File: src/rtl/pipe_adder.sv
// pipe_adder: valid/ready pipelined adder, one K=WIDTH/STAGES slice per stage.
// Ports: clk, rst_n, in_valid/in_ready, a, b, sub, cin in;
// out_valid/out_ready, s, cout out; flags {N,Z,C,V} with PIPE_ADDER_FLAGS_EN.
module pipe_adder #(
  parameter int WIDTH  = 32,
  parameter int STAGES = 4
) (
  input  logic             clk,
  input  logic             rst_n,
  input  logic             in_valid,
  output logic             in_ready,
  input  logic [WIDTH-1:0] a,
  input  logic [WIDTH-1:0] b,
  input  logic             sub,
  input  logic             cin,
  output logic             out_valid,
  input  logic             out_ready,
  output logic [WIDTH-1:0] s,
  output logic             cout
`ifdef PIPE_ADDER_FLAGS_EN
  ,
  output logic [3:0]       flags
`endif
);

  localparam int K = (STAGES >= 1) ? WIDTH / STAGES : WIDTH;
  localparam int L = (STAGES >= 1) ? STAGES - 1 : 0;

  if (STAGES < 1) begin : g_bad_stages
    $error("pipe_adder: STAGES must be >= 1");
  end else if (WIDTH % STAGES != 0) begin : g_bad_split
    $error("pipe_adder: WIDTH must be a multiple of STAGES");
  end

  logic [STAGES-1:0] vld;
  logic [STAGES-1:0] adv;
  logic              rdy_q;
  logic              take;

  // A stage may advance if it or any later stage has a hole,
  // or the consumer drains the last stage this cycle.
  always_comb begin
    logic hole;
    adv  = '0;
    hole = out_ready;
    for (int i = STAGES - 1; i >= 0; i--) begin
      hole   = hole | ~vld[i];
      adv[i] = hole;
    end
  end

  // Holds in_ready low until the first clock after reset release.
  always_ff @(posedge clk or negedge rst_n) begin
    if (!rst_n) rdy_q <= 1'b0;
    else        rdy_q <= 1'b1;
  end

  assign in_ready = rdy_q & adv[0];
  assign take     = in_valid & in_ready;

  for (genvar g = 0; g < STAGES; g++) begin : stg
    // Stage g sees HI unprocessed operand bits and
    // stores LO finished sum bits.
    localparam int HI = WIDTH - g * K;
    localparam int LO = (g + 1) * K;

    logic [HI-1:0] pa;
    logic [HI-1:0] pb;
    logic          pc;
    logic          pv;
    logic [K:0]    sl;
    logic [LO-1:0] s_d;
    logic [LO-1:0] s_q;
    logic          v_q;
    logic          c_q;

    if (g == 0) begin : src
      assign pa  = a;
      assign pb  = sub ? ~b : b;
      assign pc  = cin;
      assign pv  = take;
      assign s_d = sl[K-1:0];
    end else begin : src
      assign pa  = stg[g-1].op.a_q;
      assign pb  = stg[g-1].op.b_q;
      assign pc  = stg[g-1].c_q;
      assign pv  = stg[g-1].v_q;
      assign s_d = {sl[K-1:0], stg[g-1].s_q};
    end

    assign sl = {1'b0, pa[K-1:0]}
              + {1'b0, pb[K-1:0]}
              + {{K{1'b0}}, pc};

    always_ff @(posedge clk or negedge rst_n) begin
      if (!rst_n) begin
        v_q <= 1'b0;
        c_q <= 1'b0;
        s_q <= '0;
      end else if (adv[g]) begin
        v_q <= pv;
        c_q <= sl[K];
        s_q <= s_d;
      end
    end

    if (g < STAGES - 1) begin : op
      logic [HI-K-1:0] a_q;
      logic [HI-K-1:0] b_q;

      always_ff @(posedge clk or negedge rst_n) begin
        if (!rst_n) begin
          a_q <= '0;
          b_q <= '0;
        end else if (adv[g]) begin
          a_q <= pa[HI-1:K];
          b_q <= pb[HI-1:K];
        end
      end
    end

    assign vld[g] = v_q;

`ifdef PIPE_ADDER_FLAGS_EN
    if (g == STAGES - 1) begin : fl
      logic [3:0] f_q;
      logic       ovf;

      // Same operand signs but result sign differs.
      assign ovf = (pa[K-1] == pb[K-1]) && (s_d[LO-1] != pa[K-1]);

      always_ff @(posedge clk or negedge rst_n) begin
        if (!rst_n)      f_q <= 4'b0;
        else if (adv[g]) f_q <= {s_d[LO-1], s_d == '0, sl[K], ovf};
      end
    end
`endif
  end

  assign out_valid = vld[L];
  assign s         = stg[L].s_q;
  assign cout      = stg[L].c_q;
`ifdef PIPE_ADDER_FLAGS_EN
  assign flags     = stg[L].fl.f_q;
`endif

endmodule
File: config.mk
export PLATFORM = ihp-sg13g2
export DESIGN_NAME = pipe_adder
export DESIGN_NICKNAME = d
export VERILOG_FILES = /design/src/rtl/pipe_adder.sv
export SDC_FILE = /design/constraint.sdc
export NUM_CORES = 1
export LEC_CHECK = 0
export ABC_AREA = 0
export BUFFER_PORTS_ARGS = -buffer_cell sg13g2_buf_2
export CORE_MARGIN = 20
export CORE_UTILIZATION = 35
export CTS_CLUSTER_DIAMETER = 200
export CTS_CLUSTER_SIZE = 8
export DETAILED_ROUTE_END_ITERATION = 10
export PLACE_DENSITY_LB_ADDON = 0.05
export SLEW_MARGIN = 30
export SYNTH_ARGS = -nofsm -noshare
export SYNTH_HDL_FRONTEND = slang
export SYNTH_SLANG_ARGS = --single-unit
File: constraint.sdc
create_clock -name clk -period 4.88 [get_ports clk]
set_clock_uncertainty 0.1 [all_clocks]
set_input_delay 0.976 -clock clk [delete_from_list [all_inputs] [get_ports clk]]
set_output_delay 0.976 -clock clk [all_outputs]
set_load 0.1 [all_outputs]
==> results of run 1 <==
==> routing by layer <==
metal / vias to the layer above / GRT usage [%] / wire length (um) / part of all wire [%]
Metal4: 0 / 0 / 263 / 0.94
Metal5: - / 0 / 0 / 0
Metal3: 44 / 9.93 / 13100 / 47
Metal2: 2707 / 13.4 / 14600 / 52
Metal1: 3283 / - / - / -
==> cells by family after synthesis <==
| family | after synthesis |
|---|---|
| xor+xnor | 85 |
| flops | 185 |
| buf+inv | 74 |
| simple gates | 210 |
| other cells | 1 |
| mux | 119 |
| compound gates | 144 |
==> worst max path at each step <==
stage,startpoint,end,slack [ns],cells after the start
final,out_ready,in_ready,1.87,7
after global routing,out_ready,in_ready,1.75,7
after CTS,out_ready,in_ready,1.83,7
after detailed placement,out_ready,in_ready,1.84,7
after global placement,out_ready,in_ready,1.86,7
after floorplan,out_ready,in_ready,1.73,10
==> power breakdown <==
group          internal (uW)  switching, uW
sequential              2390            121
clock                    976            470
combinational            279            570
==> cell usage after synthesis, drive strengths merged (4+ instances only) <==
cell and number:
and3 4, xnor2 65, a21oi 37, inv 14
dfrbpq 185, buf 60, nand2b 16, nor2 35
nand3 13, nor2b 11, or2 10, a21o 9
nor3 11, and2 10, a22oi 11, a221oi 10
nand2 87, o21ai 77, xor2 20, mux2 119
==> layout make-up <==
class | count | area share, %
Clock buffer | 49 | 8.04
Clock inverter | 7 | 0.204
Inverter | 14 | 0.427
Multi-Input combinational cell | 558 | 35.1
Sequential cell | 185 | 48.4
Tie cell | 1 | 0.0388
Timing Repair Buffer | 174 | 7.76
==> worst max-delay path, stage by stage <==
cell,delay (ns)
buf_2,0.06
nor2b_1,0.17
and2_1,0.16
and2_1,0.14
nand2_1,0.12
and2_1,0.11
buf_2,0.20
==> stage by stage <==
stage          util [%]  total power, uW
5_1_grt            41.0             4990
3_3_place_gp       37.6             3380
4_1_cts            41.0             4860
6_report           41.0             4810
2_1_floorplan         -             3170
3_5_place_dp       37.6             3390
==> flip-flops by register name (all words and copies together), names as in the netlist <==
register and flops:
cout 1, out_valid 1, rdy_q 1, s 32, stg.c_q 3, stg.op.a_q 48, stg.op.b_q 48, stg.s_q 48
stg.v_q 3
==> impl_metrics.toml, run 1 <==
[final_layout]
antenna_cells = 0
final_nets = 1053
most_common_library_cell_in_the_layout_ignoring_fill_and_taps = "dfrbpq_1"
area_of_the_multi_input_gates_sq_mm = 0.00657
stdcell_area_sq_mm = 0.0187
final_layout_size_suffix_gt1_share_pct = 16.6
syn2layout_area_growth_pct = 14.6
layout.cells.most_common_list = "dfrbpq_1, mux2_1, buf_2"
fillers = 2758
finish.cell_count_without_fillers = 988
seqCellArea_sq_mm = 0.00906

[synthesis]
synthesis.area_sq_mm = 0.0163
ys_seq_area_share_pct = 55.5
synth_area_leaders = "dfrbpq_1, mux2_1, xnor2_1"
synth_ff_type = "dfrbpq_1"
post_synth.cell_area_avg_sq_um = 20.0
post_synth_xor_area_fraction_pct = 7.56
synth_comb_area_leader = "multiplexers"
synth_area_leader_cell = "dfrbpq_1"
syn-num-nets = 888
synth-compound-area-share_pct = 8.65
yosys.area_share.simple_pct = 10.8
number_of_distinct_library_cells_after_synthesis = 35
post_synth_mux_area_share_pct = 13.2
ys_ff_latch = 185
synth_cells = 818
synth.yosys.warnings = 1
synth_top_area_share_pct = 55.5

[sta]
report.final.slew_viol_count = 0
setup_violations = 0
final.period_utilization_pct = 61.8
timing.final.crit_period_ns = 3.01
max_fanout_violation_count = 1
grt_setup_unrepaired = "no"
worst_pin_slew_ns = 0.293
timing.final.hold_violations = 0
maxSlewHeadroom_pct = 88.3
fin_tns_setup_ns = 0
holdWs_ns = 0.181
final_critical_path_setup_slack_ns = 1.87
max_freq_mhz = 332

[routing]
detailed_route_via_count = 6034
antenna_nets_post_route = 0
detail_route.wl_per_cell_um = 28.3
route.detailed.vias_per_inst = 6.11
drtIter0Drc = 186
routed_wirelength_um = 28000
route.detailed.drc = 0
drt_pre_antenna_iters = 4

[clock_network]
htree_levels = 5
cts_max_path_buffers = 3
tritoncts_num_sinks = 185
tritoncts.num_buffers = 49
clkTransAtPathRegs_ns = 0.03
postCtsSetupRepairBufs = 0
cts.repair.resized = 0
worst_skew_pair.late_latency_ns = 0.37
cts_root_buf = "buf_8"
cts_hold_buf = 0
tritoncts_clock_tree = "built"

[worst_setup_path]
criticalPathCategory = "input port to output pin"
crit_path_max_fanout = 6
cp-end-kind = "output pin"
setup.reg_to_reg.worst_slack_ns = 2.87
worstReg2RegStart = "out_valid"
worst_reg_to_reg_path_cell_count = 8
worstReg2RegEnd = "stg[1].op.a_q[6]"
critical_path_required_ns = 3.80
arrival_ns = 1.94
worst_setup_path_start_kind = "input port"

[outcome]
run_status = "complete, but fails checks"
violated_checks = "fanout limit"

[placement]
post_dp_cell_area_sq_mm = 0.0172
routabilityCongestion = 0.511
detailed_place_hpwl_um = 21700
place_inst = 932
portBuffers = 104
place_ws_ns = 1.84

[worst_hold_path]
worstHoldPathType = "flop to flop"
hold_path_end = "stg[0].op.b_q[14]"
hold_start = "stg[0].op.b_q[14]"
min_path_cells = 2

[pwr]
power.density_mw_per_mm2 = 257
max-vdd-ir-drop_mv = 2.75
total_leakage_power_uw = 1.80

[job]
max_cap_viol = 0

[floorplanning]
floorplan.tapcells = 0
initial_core_util_pct = 35.8
design.die.area_sq_mm = 0.0655
core_area_sq_mm = 0.0456
num_rows = 56
chipHeight_um = 256
overall_die_width_um = 256
i_o_pins = 105

[global_route]
global_route_wire_length_before_repair_um = 44200
vias_in_the_first_global_route = 6596
grt_antenna_before_repair = 0
grt_max_degree = 17
grt_total_ovfl = 0
global_route.usage.total_pct = 5.75
Note: power is estimated with default switching activity, not from simulation.
==> inputs of run 2 (changes only) <==
==> constraint.sdc (replaced) <==
create_clock -name clk -period 3.15 [get_ports clk]
set_clock_uncertainty 0.1 [all_clocks]
set_input_delay 0.63 -clock clk [delete_from_list [all_inputs] [get_ports clk]]
set_output_delay 0.63 -clock clk [all_outputs]
set_load 0.1 [all_outputs]
==> run 2 against run 1 <==
Against the previous run: the flow still finishes with violations (fanout limit); clock power increased by 54%; non-clock buffer count increased by 7; via count increased by 1.1%; combinational power increased by 55%; register-to-register slack got worse by 1.5 ns; global-route usage increased by 0.089 points; wire length increased by 1.1%; cell count increased by 0.71%; sequential power increased by 55%; critical path depth unchanged; utilization increased by 0.22 points; critical path type unchanged; critical endpoint unchanged; largest power group unchanged; highest routed layer is now Metal5.
==> impl_metrics.toml, run 2 (synthesis results as in run 1) <==
[outcome]
run_status = "complete, but fails checks"
violated_checks = "fanout limit"

[clock_network]
cts.repair.resized = 0
cts_root_buf = "buf_8"
tritoncts_num_sinks = 185
tritoncts_clock_tree = "built"
cts_hold_buf = 0
postCtsSetupRepairBufs = 0
worst_skew_pair.late_latency_ns = 0.37
tritoncts.num_buffers = 49
clkTransAtPathRegs_ns = 0.03
cts_max_path_buffers = 3
htree_levels = 5

[worst_setup_path]
criticalPathCategory = "input port to output pin"
cp-end-kind = "output pin"
critical-path-slowest-cell = "nand2_1"
critical_path.cell_chain = "buf_2, nor2b_1, and2_1, and2_1, nand2_1, and2_1, buf_16"
crit_path_max_fanout = 5
worst_setup_path_start_kind = "input port"
critical_path_required_ns = 2.42
arrival_ns = 1.54
path_common_cell = "and2_1"
critical-path-max-stage-delay_ns = 0.22

[global_route]
grt_max_degree = 17
grt_antenna_before_repair = 0
global_route_wire_length_before_repair_um = 44500
global_route.usage.total_pct = 5.84
vias_in_the_first_global_route = 6702
grt_total_ovfl = 0

[pwr]
max-vdd-ir-drop_mv = 5.03
total_leakage_power_uw = 1.81
power.density_mw_per_mm2 = 396
p_sw_share_pct = 24.1
pwr-share-comb_pct = 17.7
p_seq_share_pct = 52.2
switching_power_uw = 1790
power_report.internal_total_uw = 5650
clkPwrFrac_pct = 30.0
fin_total_pwr_uw = 7450

[routing]
drt_pre_antenna_iters = 4
route.detailed.drc = 0
drtIter0Drc = 239
route.detailed.vias_per_inst = 6.13
routed_wirelength_um = 28300
metal3_length_um = 13400
antenna_nets_post_route = 0
detailed_route_via_count = 6099
detail_route.wl_per_cell_um = 28.4
routed.top_layer = "Metal5"
metal4_wl_post_dr_um = 229
metal2_length_um = 14700

[floorplanning]
core_area_sq_mm = 0.0456
design.die.area_sq_mm = 0.0655
floorplan.tapcells = 0
i_o_pins = 105
overall_die_width_um = 256
num_rows = 56
initial_core_util_pct = 35.8
chipHeight_um = 256

[sta]
final.period_utilization_pct = 72.0
maxSlewHeadroom_pct = 87.4
report.final.slew_viol_count = 0
fin_tns_setup_ns = 0
grt_setup_unrepaired = "no"
max_fanout_violation_count = 1
max_freq_mhz = 441
worst_pin_slew_ns = 0.315
timing.final.hold_violations = 0
setup_violations = 0
timing.final.crit_period_ns = 2.27

[final_layout]
most_common_library_cell_in_the_layout_ignoring_fill_and_taps = "dfrbpq_1"
antenna_cells = 0
final_nets = 1060
layout.cells.most_common_list = "dfrbpq_1, mux2_1, buf_2"
syn2layout_area_growth_pct = 15.2
finish.cell_count_without_fillers = 995
largestRegisters = "stg.op.a_q (48), stg.op.b_q (48), stg.s_q (48)"
final_layout_size_suffix_gt1_share_pct = 16.9

[placement]
routabilityCongestion = 0.508
portBuffers = 104
detailed_place_hpwl_um = 22000
place_inst = 939

[job]
max_cap_viol = 0

[worst_hold_path]
worstHoldPathType = "flop to flop"
run 2: critical path, delay by kind of cell:
kind	cells	cell delay [ns]
buffers and inverters	2	0.16
and+or+nand+nor	5	0.74
run 2: final cells by class:
type / count / area [sq um]
clock buffer: 49 / 1500
clock inverter: 7 / 38.1
fill: 2733 / 26800
inverter: 14 / 79.8
multi-input combinational: 558 / 6570
sequential: 185 / 9060
tie: 1 / 7.26
timing repair buffer: 181 / 1550
run 2: power groups by stage:
stage / Clock (uW) / Sequential (uW) / Combinational [uW]
floorplan: 0 / 4400 / 512
global placement: 0 / 3920 / 1330
detailed placement: 0 / 3930 / 1340
CTS: 2280 / 3910 / 1340
global route: 2390 / 3940 / 1410
finish: 2240 / 3890 / 1320
run 2: metal layers:
layer / vias up / GRT usage, %
Metal1: 3285 / -
Metal2: 2759 / 13.7
Metal5: - / 0
Metal4: 2 / 0
Metal3: 53 / 10.0
run 2: stage by stage:
stage | instance area [sq um] | hold slack (ns) | setup slack (ns) | util, %
after floorplan | 16300 | 0.162 | 0.696 | -
after global placement | 17300 | 0.171 | 0.744 | 37.9
after detailed placement | 17300 | 0.176 | 0.712 | 37.9
after CTS | 18800 | 0.184 | 0.838 | 41.2
after global routing | 18800 | 0.195 | 0.745 | 41.2
final | 18800 | 0.181 | 0.882 | 41.2
run 2: path summary, 6_finish.rpt:
| check | from | end | slack (ns) | cells after the start |
|---|---|---|---|---|
| max | out_ready | in_ready | 0.88 | 7 |
| max reg2reg | out_valid | stg[1].op.a_q[6] | 1.40 | 7 |
| min reg2reg | s[26] | s[26] | 0.18 | 2 |
| min | s[26] | s[26] | 0.18 | 2 |
| max in group asynchronous | rst_n | stg[0].op.a_q[16] | 1.67 | 5 |
| min in group asynchronous | rst_n | stg[1].op.b_q[5] | 0.58 | 2 |
